==> src/rtl/window_scan_fsm.sv <==
// Frame scan sequencer: NUM_WIN windows x LINES_PER_WIN lines x DATA_PER_LINE beats.
// Optional stall counter enabled by defining WINDOW_SCAN_STALL_CNT_EN.
module window_scan_fsm #(
    parameter int unsigned DATA_PER_LINE = 64,
    parameter int unsigned LINES_PER_WIN = 16,
    parameter int unsigned NUM_WIN       = 4,
    localparam int unsigned DW = (DATA_PER_LINE > 1) ? $clog2(DATA_PER_LINE) : 1,
    localparam int unsigned LW = (LINES_PER_WIN > 1) ? $clog2(LINES_PER_WIN) : 1,
    localparam int unsigned WW = (NUM_WIN > 1) ? $clog2(NUM_WIN) : 1
) (
    input  logic          clk,
    input  logic          reset,
    input  logic          start,
    input  logic          abort,
    input  logic          in_valid,
    output logic          in_ready,
    output logic [2:0]    state,
    output logic [DW-1:0] count_data,
    output logic [LW-1:0] count_line,
    output logic [WW-1:0] count_wind,
    output logic          line_end,
    output logic          win_end,
    output logic          frame_done,
    output logic          busy,
    output logic [15:0]   stall_cnt
);

    localparam logic [2:0] S_IDLE = 3'd0;
    localparam logic [2:0] S_DATA = 3'd1;
    localparam logic [2:0] S_LINE = 3'd2;
    localparam logic [2:0] S_WIN  = 3'd3;
    localparam logic [2:0] S_DONE = 3'd4;

    localparam logic [DW-1:0] LAST_DATA = DW'(DATA_PER_LINE - 1);
    localparam logic [LW-1:0] LAST_LINE = LW'(LINES_PER_WIN - 1);
    localparam logic [WW-1:0] LAST_WIN  = WW'(NUM_WIN - 1);

    logic [2:0]    state_q, state_d;
    logic [DW-1:0] cnt_d_q, cnt_d_d;
    logic [LW-1:0] cnt_l_q, cnt_l_d;
    logic [WW-1:0] cnt_w_q, cnt_w_d;
`ifdef WINDOW_SCAN_STALL_CNT_EN
    logic [15:0]   stall_q, stall_d;
`endif

    // State and counter registers
    always_ff @(posedge clk or posedge reset) begin
        if (reset) begin
            state_q <= S_IDLE;
            cnt_d_q <= '0;
            cnt_l_q <= '0;
            cnt_w_q <= '0;
`ifdef WINDOW_SCAN_STALL_CNT_EN
            stall_q <= '0;
`endif
        end else begin
            state_q <= state_d;
            cnt_d_q <= cnt_d_d;
            cnt_l_q <= cnt_l_d;
            cnt_w_q <= cnt_w_d;
`ifdef WINDOW_SCAN_STALL_CNT_EN
            stall_q <= stall_d;
`endif
        end
    end

    // Next state and counter updates; abort overrides everything
    always_comb begin
        state_d = state_q;
        cnt_d_d = cnt_d_q;
        cnt_l_d = cnt_l_q;
        cnt_w_d = cnt_w_q;
`ifdef WINDOW_SCAN_STALL_CNT_EN
        stall_d = stall_q;
`endif
        if (abort) begin
            state_d = S_IDLE;
            cnt_d_d = '0;
            cnt_l_d = '0;
            cnt_w_d = '0;
`ifdef WINDOW_SCAN_STALL_CNT_EN
            stall_d = '0;
`endif
        end else begin
            case (state_q)
                S_IDLE: begin
                    if (start) begin
                        state_d = S_DATA;
                        cnt_d_d = '0;
                        cnt_l_d = '0;
                        cnt_w_d = '0;
`ifdef WINDOW_SCAN_STALL_CNT_EN
                        stall_d = '0;
`endif
                    end
                end
                S_DATA: begin
                    if (in_valid) begin
                        if (cnt_d_q == LAST_DATA) begin
                            cnt_d_d = '0;
                            state_d = S_LINE;
                        end else begin
                            cnt_d_d = cnt_d_q + DW'(1);
                        end
                    end else begin
`ifdef WINDOW_SCAN_STALL_CNT_EN
                        if (stall_q != 16'hFFFF) stall_d = stall_q + 16'd1;
`endif
                    end
                end
                S_LINE: begin
                    if (cnt_l_q == LAST_LINE) begin
                        cnt_l_d = '0;
                        state_d = S_WIN;
                    end else begin
                        cnt_l_d = cnt_l_q + LW'(1);
                        state_d = S_DATA;
                    end
                end
                S_WIN: begin
                    if (cnt_w_q == LAST_WIN) begin
                        cnt_w_d = '0;
                        state_d = S_DONE;
                    end else begin
                        cnt_w_d = cnt_w_q + WW'(1);
                        state_d = S_DATA;
                    end
                end
                S_DONE: state_d = S_IDLE;
                default: begin
                    state_d = S_IDLE;
                    cnt_d_d = '0;
                    cnt_l_d = '0;
                    cnt_w_d = '0;
                end
            endcase
        end
    end

    // Output decodes of registered state only
    always_comb begin
        state      = state_q;
        count_data = cnt_d_q;
        count_line = cnt_l_q;
        count_wind = cnt_w_q;
        in_ready   = (state_q == S_DATA);
        line_end   = (state_q == S_LINE);
        win_end    = (state_q == S_WIN);
        frame_done = (state_q == S_DONE);
        busy       = (state_q != S_IDLE);
`ifdef WINDOW_SCAN_STALL_CNT_EN
        stall_cnt  = stall_q;
`else
        stall_cnt  = 16'h0000;
`endif
    end

endmodule

==> config.mk <==
export PLATFORM = ihp-sg13g2
export DESIGN_NAME = window_scan_fsm
export DESIGN_NICKNAME = d
export VERILOG_FILES = /design/src/rtl/window_scan_fsm.sv
export SDC_FILE = /design/constraint.sdc
export NUM_CORES = 1
export LEC_CHECK = 0
export ABC_AREA = 1
export BUFFER_PORTS_ARGS = -buffer_cell sg13g2_buf_4
export CAP_MARGIN = 20
export CORE_MARGIN = 22
export CORE_UTILIZATION = 40
export CTS_CLUSTER_SIZE = 4
export DETAILED_ROUTE_END_ITERATION = 8
export GPL_TIMING_DRIVEN = 0
export HOLD_SLACK_MARGIN = 0.12
export PLACE_DENSITY = 0.66
export RECOVER_POWER = 25
export SLEW_MARGIN = 20
export SYNTH_ARGS = -nofsm -noshare
export SYNTH_HDL_FRONTEND = slang
export SYNTH_SLANG_ARGS = --single-unit
export TNS_END_PERCENT = 100
==> constraint.sdc <==
create_clock -name clk -period 2 [get_ports clk]
set_input_delay 0.3 -clock clk [delete_from_list [all_inputs] [get_ports clk]]
set_output_delay 0.3 -clock clk [all_outputs]
set_load 0.01 [all_outputs]
==> results of run 1 <==
-- flip-flops by register name (all words and copies together), names as in the netlist --
| name | cells |
|---|---|
| count_data | 6 |
| count_line | 4 |
| count_wind | 2 |
| state | 3 |
-- cell type report --
class | instances | area (sq um)
sequential | 15 | 735
buffer | 17 | 131
fill | 254 | 1950
clock buffer | 5 | 45.4
tie | 16 | 116
timing repair buffer | 26 | 363
multi-input combinational | 87 | 773
inverter | 18 | 112
clock inverter | 1 | 5.44
-- cell usage in the layout, fill, tap and decap left out --
cell type	instances
sg13g2_inv_4	2
sg13g2_nand2b_1	3
sg13g2_nor3_2	2
sg13g2_nand4_1	2
sg13g2_nor3_1	2
sg13g2_a21oi_1	5
sg13g2_inv_1	15
sg13g2_nor2_2	3
sg13g2_nor2b_1	2
sg13g2_nor2b_2	2
sg13g2_dfrbpq_1	15
sg13g2_nand2_1	35
sg13g2_a21oi_2	1
sg13g2_xor2_1	1
sg13g2_inv_2	2
sg13g2_nor4_1	1
sg13g2_o21ai_1	6
sg13g2_nor2_1	10
sg13g2_dlygate4sd2_1	1
sg13g2_tielo	16
sg13g2_nand3_1	6
sg13g2_buf_1	18
sg13g2_xnor2_1	3
sg13g2_buf_4	24
sg13g2_buf_2	5
sg13g2_nand2_2	3
-- worst max path at each step --
stage	from	to	cells past startpoint
global placement	abort	state[1]	6
finish	state[0]	in_ready	5
global route	state[0]	win_end	5
detailed placement	abort	state[1]	6
floorplan	state[0]	count_data[5]	8
CTS	state[0]	in_ready	5
-- stage by stage --
step	util, %	worst slack [ns]
final	54.0	0.830
after CTS	54.0	0.812
after global placement	52.4	0.945
after global routing	54.0	0.697
after detailed placement	52.8	0.935
after floorplan	-	1.10
-- power by group through the flow --
stage          Clock, mW  Sequential, mW  Combinational [mW]
6_report           0.119           0.490               0.262
5_1_grt            0.137           0.495               0.290
4_1_cts            0.124           0.490               0.262
3_5_place_dp           0           0.496               0.261
3_3_place_gp           0           0.494               0.255
2_1_floorplan          0           0.495               0.144
-- critical path, cell delays in order, from the launching register on --
cell	delay, ns
sg13g2_dfrbpq_1	0.30
sg13g2_inv_4	0.06
sg13g2_nor2_2	0.06
sg13g2_inv_1	0.08
sg13g2_nor2_1	0.08
sg13g2_buf_4	0.11
-- cells by family (layout without fill, tap and decap cells) --
group	Yosys count	in the layout	share of synthesized area, %
simple gates	71	71	34.2
xor+xnor	4	4	3.30
other cells	1	16	0.413
compound gates	12	12	6.50
buf+inv	35	67	13.8
flops	15	15	41.8
-- routing by layer --
layer / track usage (%) / vias to the layer above
Metal5: 0 / -
Metal2: 12.1 / 371
Metal3: 6.43 / 6
Metal1: - / 501
Metal4: 0 / 0
==> run summary, run 1 <==
========================================================================================
Vias per std cell                                                                   4.75
Final period demand of the worst path                                            1.17 ns
Total Nets Final                                                                     191
First-pass GRT wire length                                                       5.75 mm
Critical path launch point type                                                 register
Worst flop-to-flop path endpoint                                            count_data[0]
Switching power                                                                   247 uW
Remaining max-slew budget at the tightest pin                                      90.7%
Power per cell area                                                          382 mW/mm^2
Starting Density                                                                   41.6%
Core region area                                                            0.00423 sq mm
Detailed-routing iteration count for the pre-antenna-repair pass                       4
Synth area leaders                                                          sg13g2_dfrbpq_1, sg13g2_nand2_1, sg13g2_buf_1
Root buffer selected by CTS                                                 sg13g2_buf_2
CTS Hold Buffers Added                                                                 0
Library cell with the largest summed area after synthesis                   sg13g2_dfrbpq_1
Number of port buffers                                                                24
Max-fanout violation count                                                             0
Length of routed Metal3 wiring                                                   1.51 mm
Hpwl dp                                                                          3.00 mm
Max-slew violations                                                                    0
Count of final hold-check violations                                                   0
Kind of critical path                                                         reg -> out
Routed wire length on Metal4                                                       17 um
Post-placement cell area                                                    0.00223 sq mm
Max-cap violation count                                                                0
Transition time at the pin with the least slew margin                           0.233 ns
CTS H-tree depth                                                                       2
Outcome                                                                     finished clean
Mean instance size in the synthesized netlist                                 12.7 sq um
Slack of the worst reg-to-reg path                                               0.98 ns
Worst hold path endpoint                                                        state[2]
DP Cell Count                                                                        179
Hold Startpoint                                                                    abort
Static leakage                                                                    131 nW
CP Capture Type                                                             primary output
Routed WL per cell                                                               19.6 um
Die height                                                                        110 um
VDD IR max                                                                       2800 uV
Inserted Clock Buffers                                                                 5
YS warnings                                                                            1
Worst-path clk slew                                                              0.05 ns
Switching Fraction                                                                 28.4%
Worst min path class                                                           in -> reg
Width of the die                                                                  110 um
Largest fanout of any net on the critical path                                         7
Count of placed standard cells in the final layout, fillers left out                 185
Portion of the clock cycle consumed by the worst path in the final layout          58.5%
Most used standard cell by instance count after synthesis                   sg13g2_nand2_1
Flip-flop cell with the highest count after synthesis                       sg13g2_dfrbpq_1
Clock network fraction of design power                                             13.7%
Buffers inserted during post-CTS setup optimization                                    0
Total detailed-routing wirelength                                                3.62 mm
Growth of design area from synthesis to finish                                     29.7%
CTS-repair resized insts                                                               0
Maximum number of pins on one net before global-route repair                           9
Antenna cell count                                                                     0
Final setup vio count                                                                  0
Worst Hold Margin                                                               0.260 ns
Arrival time at the worst endpoint                                               0.87 ns
Layout cell share with drive strength beyond 1                                     23.8%
Power share of the combinational group                                             30.1%
Setup_tns                                                                           0 ns
Req. time, crit path                                                             1.70 ns
Seq cells post-synth                                                                  15
Detailed-route DRC error count                                                         0
First-iteration detailed-routing DRC count                                            34
Top layer reached by signal wires                                                 Metal4
Via count of the first global-routing pass                                           883
Aggregate global-route resource usage                                              4.46%
Die footprint                                                               0.0122 sq mm
Final GP Congestion                                                                0.511
Final non-filler cell area                                                  0.00228 sq mm
Overall via count from detail_route                                                  878
Relative contribution of sequential cells to total power                           56.3%
Share of the yosys chip area belonging to registers                                41.8%
Fmax achieved                                                                    855 MHz
Number of placement rows                                                              17
Clock net sink count                                                                  15
Clock insertion delay at the later pin of the skew report                        0.19 ns
Depth of the most critical reg-to-reg path                                             8
Overflow left after global routing                                                     0
Boundary Pins                                                                         41
Setup repair after global routing missed its margin                                false
Maximum number of buffers from clock root to sink                                      2
Total power after layout                                                          871 uW
Number of cells on the worst hold path                                                 2
DRT Metal2 WL                                                                    2.10 mm
Synthesized instance count                                                           138
Area share of the largest cell type after synthesis                                41.8%
Worst-case clock skew                                                         0.00660 ns
Top cell types by occurrence after synthesis                                sg13g2_nand2_1, sg13g2_buf_1, sg13g2_dfrbpq_1
Crit Reg-Reg Startpoint                                                         state[0]
Summed instance area of the synthesized netlist                             0.00176 sq mm
Internal power contribution                                                       624 uW
Number of nets with antenna violations after routing                                   0
Initial antenna violation count                                                        0
Synth cell types                                                                      24
CTS tree                                                                            done
Tapcell Cnt                                                                            0
========================================================================================
No activity file was read; power rests on OpenSTA's default activity.
==> run 2, diff against run 1 <==
ABC_AREA = 0   (was 1)
PLACE_DENSITY = 0.69   (was 0.66)
clock period = 1 ns   (was 2 ns; I/O delays follow)
==> run summary, run 2 <==
========================================================================================
Outcome                                                                     finished clean
Most common cell after layout, fill and taps aside                          sg13g2_buf_1
Highest-count cells in the layout ignoring fill and taps                    sg13g2_buf_1, sg13g2_buf_4, sg13g2_tielo
Arrival time at the worst endpoint                                               0.84 ns   -0.03 ns
Via count of the first global-routing pass                                           987   +12%
Power per cell area                                                          670 mW/mm^2   +75%
Growth of design area from synthesis to finish                                     46.9%
Detailed-route DRC error count                                                         0   unchanged
Detailed-routing iteration count for the pre-antenna-repair pass                       4   unchanged
Clock net sink count                                                                  15   unchanged
CTS H-tree depth                                                                       2   unchanged
YS warnings                                                                            1   unchanged
CTS tree                                                                            done
Crit-path max cell delay                                                         0.20 ns   -0.10 ns
Overflow left after global routing                                                     0   unchanged
Flip-flop cell with the highest count after synthesis                       sg13g2_dfrbpq_1
Power share of the combinational group                                             36.1%   +6.0 points
Number of nets with antenna violations after routing                                   0   unchanged
Inserted Clock Buffers                                                                 5   unchanged
Routed WL per cell                                                               22.5 um   +15%
Width of the die                                                                  112 um   +1.2%
Library cell with the largest summed area after synthesis                   sg13g2_dfrbpq_1
Seq cells post-synth                                                                  15   unchanged
Starting Density                                                                   42.4%   +0.75 points
Max-fanout violation count                                                             0   unchanged
Synth area leaders                                                          sg13g2_dfrbpq_1, sg13g2_buf_1, sg13g2_o21ai_1
Setup repair after global routing missed its margin                                 true
Final non-filler cell area                                                  0.00269 sq mm   +18%
Top cell types by occurrence after synthesis                                sg13g2_buf_1, sg13g2_dfrbpq_1, sg13g2_o21ai_1
Number of placement rows                                                              17   unchanged
Hpwl dp                                                                          3.30 mm   +9.9%
Die footprint                                                               0.0125 sq mm   +2.4%
Setup_tns                                                                           0 ns   unchanged
Worst-case clock skew                                                         0.00742 ns   +0.000824 ns
Relative contribution of sequential cells to total power                           50.7%   -5.6 points
Req. time, crit path                                                             0.85 ns   -0.85 ns
Fmax achieved                                                                   1010 MHz
Remaining max-slew budget at the tightest pin                                      90.7%   about the same
Tapcell Cnt                                                                            0   unchanged
Post-placement cell area                                                    0.00233 sq mm   +4.5%
Summed instance area of the synthesized netlist                             0.00183 sq mm   +4.0%
Static leakage                                                                    119 nW   -9.4%
Kind of critical path                                                         reg -> out
Share of the yosys chip area belonging to registers                                40.2%   -1.6 points
Total Nets Final                                                                     206   +7.9%
Vias per std cell                                                                   5.39   +14%
Crit Reg-Reg Startpoint                                                         state[1]
Length of routed Metal3 wiring                                                   1.69 mm   +12%
Worst Hold Margin                                                               0.233 ns   -0.0279 ns
First-pass GRT wire length                                                       6.52 mm   +13%
Worst min path class                                                           in -> reg
Clock network fraction of design power                                             13.2%   -0.5 points
Synthesized instance count                                                           133   -3.6%
VDD IR max                                                                       8420 uV   +200%
CP Capture Type                                                             primary output
CTS Hold Buffers Added                                                                 0   unchanged
CP cell instances                                                           buf_8 > buf_16 > nand2b_2 > buf_8 > nor2_2 > buf_8
Layout cell share with drive strength beyond 1                                     29.5%   +5.7 points
Aggregate global-route resource usage                                              4.92%   +0.47 points
Worst-path clk slew                                                              0.05 ns   about the same
Critical path's most frequent cell                                          sg13g2_buf_8
Final period demand of the worst path                                           0.989 ns
Number of port buffers                                                                24   unchanged
Final GP Congestion                                                                0.484   -5.3%
Hold Startpoint                                                                    abort
Most used standard cell by instance count after synthesis                   sg13g2_buf_1
Transition time at the pin with the least slew margin                           0.233 ns   -0.0000286 ns
Core utilization of the finished layout                                            62.2%   +8.3 points
Overall via count from detail_route                                                 1078   +23%
Die height                                                                        112 um   +1.2%
Root buffer selected by CTS                                                 sg13g2_buf_2
Antenna cell count                                                                     0   unchanged
Final setup vio count                                                                  0   unchanged
Clock insertion delay at the later pin of the skew report                        0.19 ns   about the same
Slowest cell on the critical path                                           sg13g2_dfrbpq_2
Routed wire length on Metal4                                                      133 um   +680%
Synth cell types                                                                      28   +17%
CP startpoint                                                                   state[0]
Largest fanout of any net on the critical path                                         8   +1
Area share of the largest cell type after synthesis                                40.2%   -1.6 points
First-iteration detailed-routing DRC count                                            98   +190%
Critical path launch point type                                                 register
Switching power                                                                   464 uW   +88%
Portion of the clock cycle consumed by the worst path in the final layout          98.9%
Maximum number of buffers from clock root to sink                                      2   unchanged
Max-slew violations                                                                    0   unchanged
DRT Metal2 WL                                                                    2.67 mm   +27%
Switching Fraction                                                                 25.8%   -2.6 points
Mean instance size in the synthesized netlist                                 13.8 sq um   +7.9%
Max reg flops                                                                          6   unchanged
Boundary Pins                                                                         41   unchanged
Internal power contribution                                                      1.34 mW   +110%
Count of final hold-check violations                                                   0   unchanged
Total detailed-routing wirelength                                                4.49 mm   +24%
Core region area                                                            0.00432 sq mm   +2.2%
Initial antenna violation count                                                        0   unchanged
Maximum number of pins on one net before global-route repair                           9   unchanged
Max-cap violation count                                                                0   unchanged
========================================================================================
[run 2: cell count changes in the layout (fill, tap and decap cells not counted), sizes merged, moves of 3 or more]
cell	before	now
nand2	38	7
buf	47	71
inv	19	12
o21ai	6	12
a21oi	6	11
and2	0	5
a22oi	0	4
nor3	4	7
xnor2	3	0
[run 2: logic make-up after synthesis]
kind of cell           count (synthesis)  share of synthesized area, %
AND/OR/NAND/NOR                       53                          27.2
buffers and inverters                 32                          14.2
AO/OA/AOI/OAI                         30                          16.1
flip-flops                            15                          40.2
multiplexers                           2                          1.98
other                                  1                         0.397
[run 2: path summary, 6_finish.rpt]
path,depth (start not counted),to,slack (ns)
worst min-delay path,4,count_wind[1],0.23
max in group asynchronous,3,count_data[4],0.40
worst max-delay path,6,win_end,0.01
min in group asynchronous,3,state[2],0.55
worst max register to register,7,count_data[4],0.01
worst min register to register,2,count_data[1],0.31
[run 2: worst max-delay path: cells and delay by family (launching register included)]
family	cells	cell delay, ns
buffers and inverters	4	0.33
DFF	1	0.20
and+or+nand+nor	2	0.12
[run 2: power groups by stage]
| stage | logic, mW | registers [mW] | clock network (mW) |
|---|---|---|---|
| final | 0.650 | 0.912 | 0.237 |
| after floorplan | 0.258 | 0.917 | 0 |
| after global routing | 0.697 | 0.918 | 0.268 |
| after CTS | 0.536 | 0.905 | 0.240 |
| after detailed placement | 0.433 | 0.917 | 0 |
| after global placement | 0.411 | 0.916 | 0 |
[run 2: metal layers]
metal | part of all wire [%] | vias to the layer above | GRT usage [%]
Metal5 | 0 | - | 0
Metal4 | 3.0 | 0 | 0
Metal3 | 38 | 37 | 7.09
Metal2 | 59 | 473 | 13.4
Metal1 | - | 568 | -
[run 2: through the flow]
stage,power [mW],setup WS [ns],std cells
2_1_floorplan,1.17,0.0882,148
3_3_place_gp,1.33,0.00417,172
3_5_place_dp,1.35,-0.233,178
4_1_cts,1.68,-0.00453,189
5_1_grt,1.88,-0.0595,200
6_report,1.80,0.0114,200
[run 2: area by class of cell]
cell class	instances	area (sq um)
plain buffers	19	178
inverters	11	59.9
repair buffers	48	651
tie cells	16	116
flip-flops and latches	15	748
multi-input cells	85	884
clock buffers	5	45.4
fillers	247	1630
clock inverters	1	5.44
[run 2: timing repair]
item,4_1_cts,5_1_grt
setup buffers,5,13
setup endpoints to repair,20,17
pin swaps,4,9
gates resized for setup,21,16
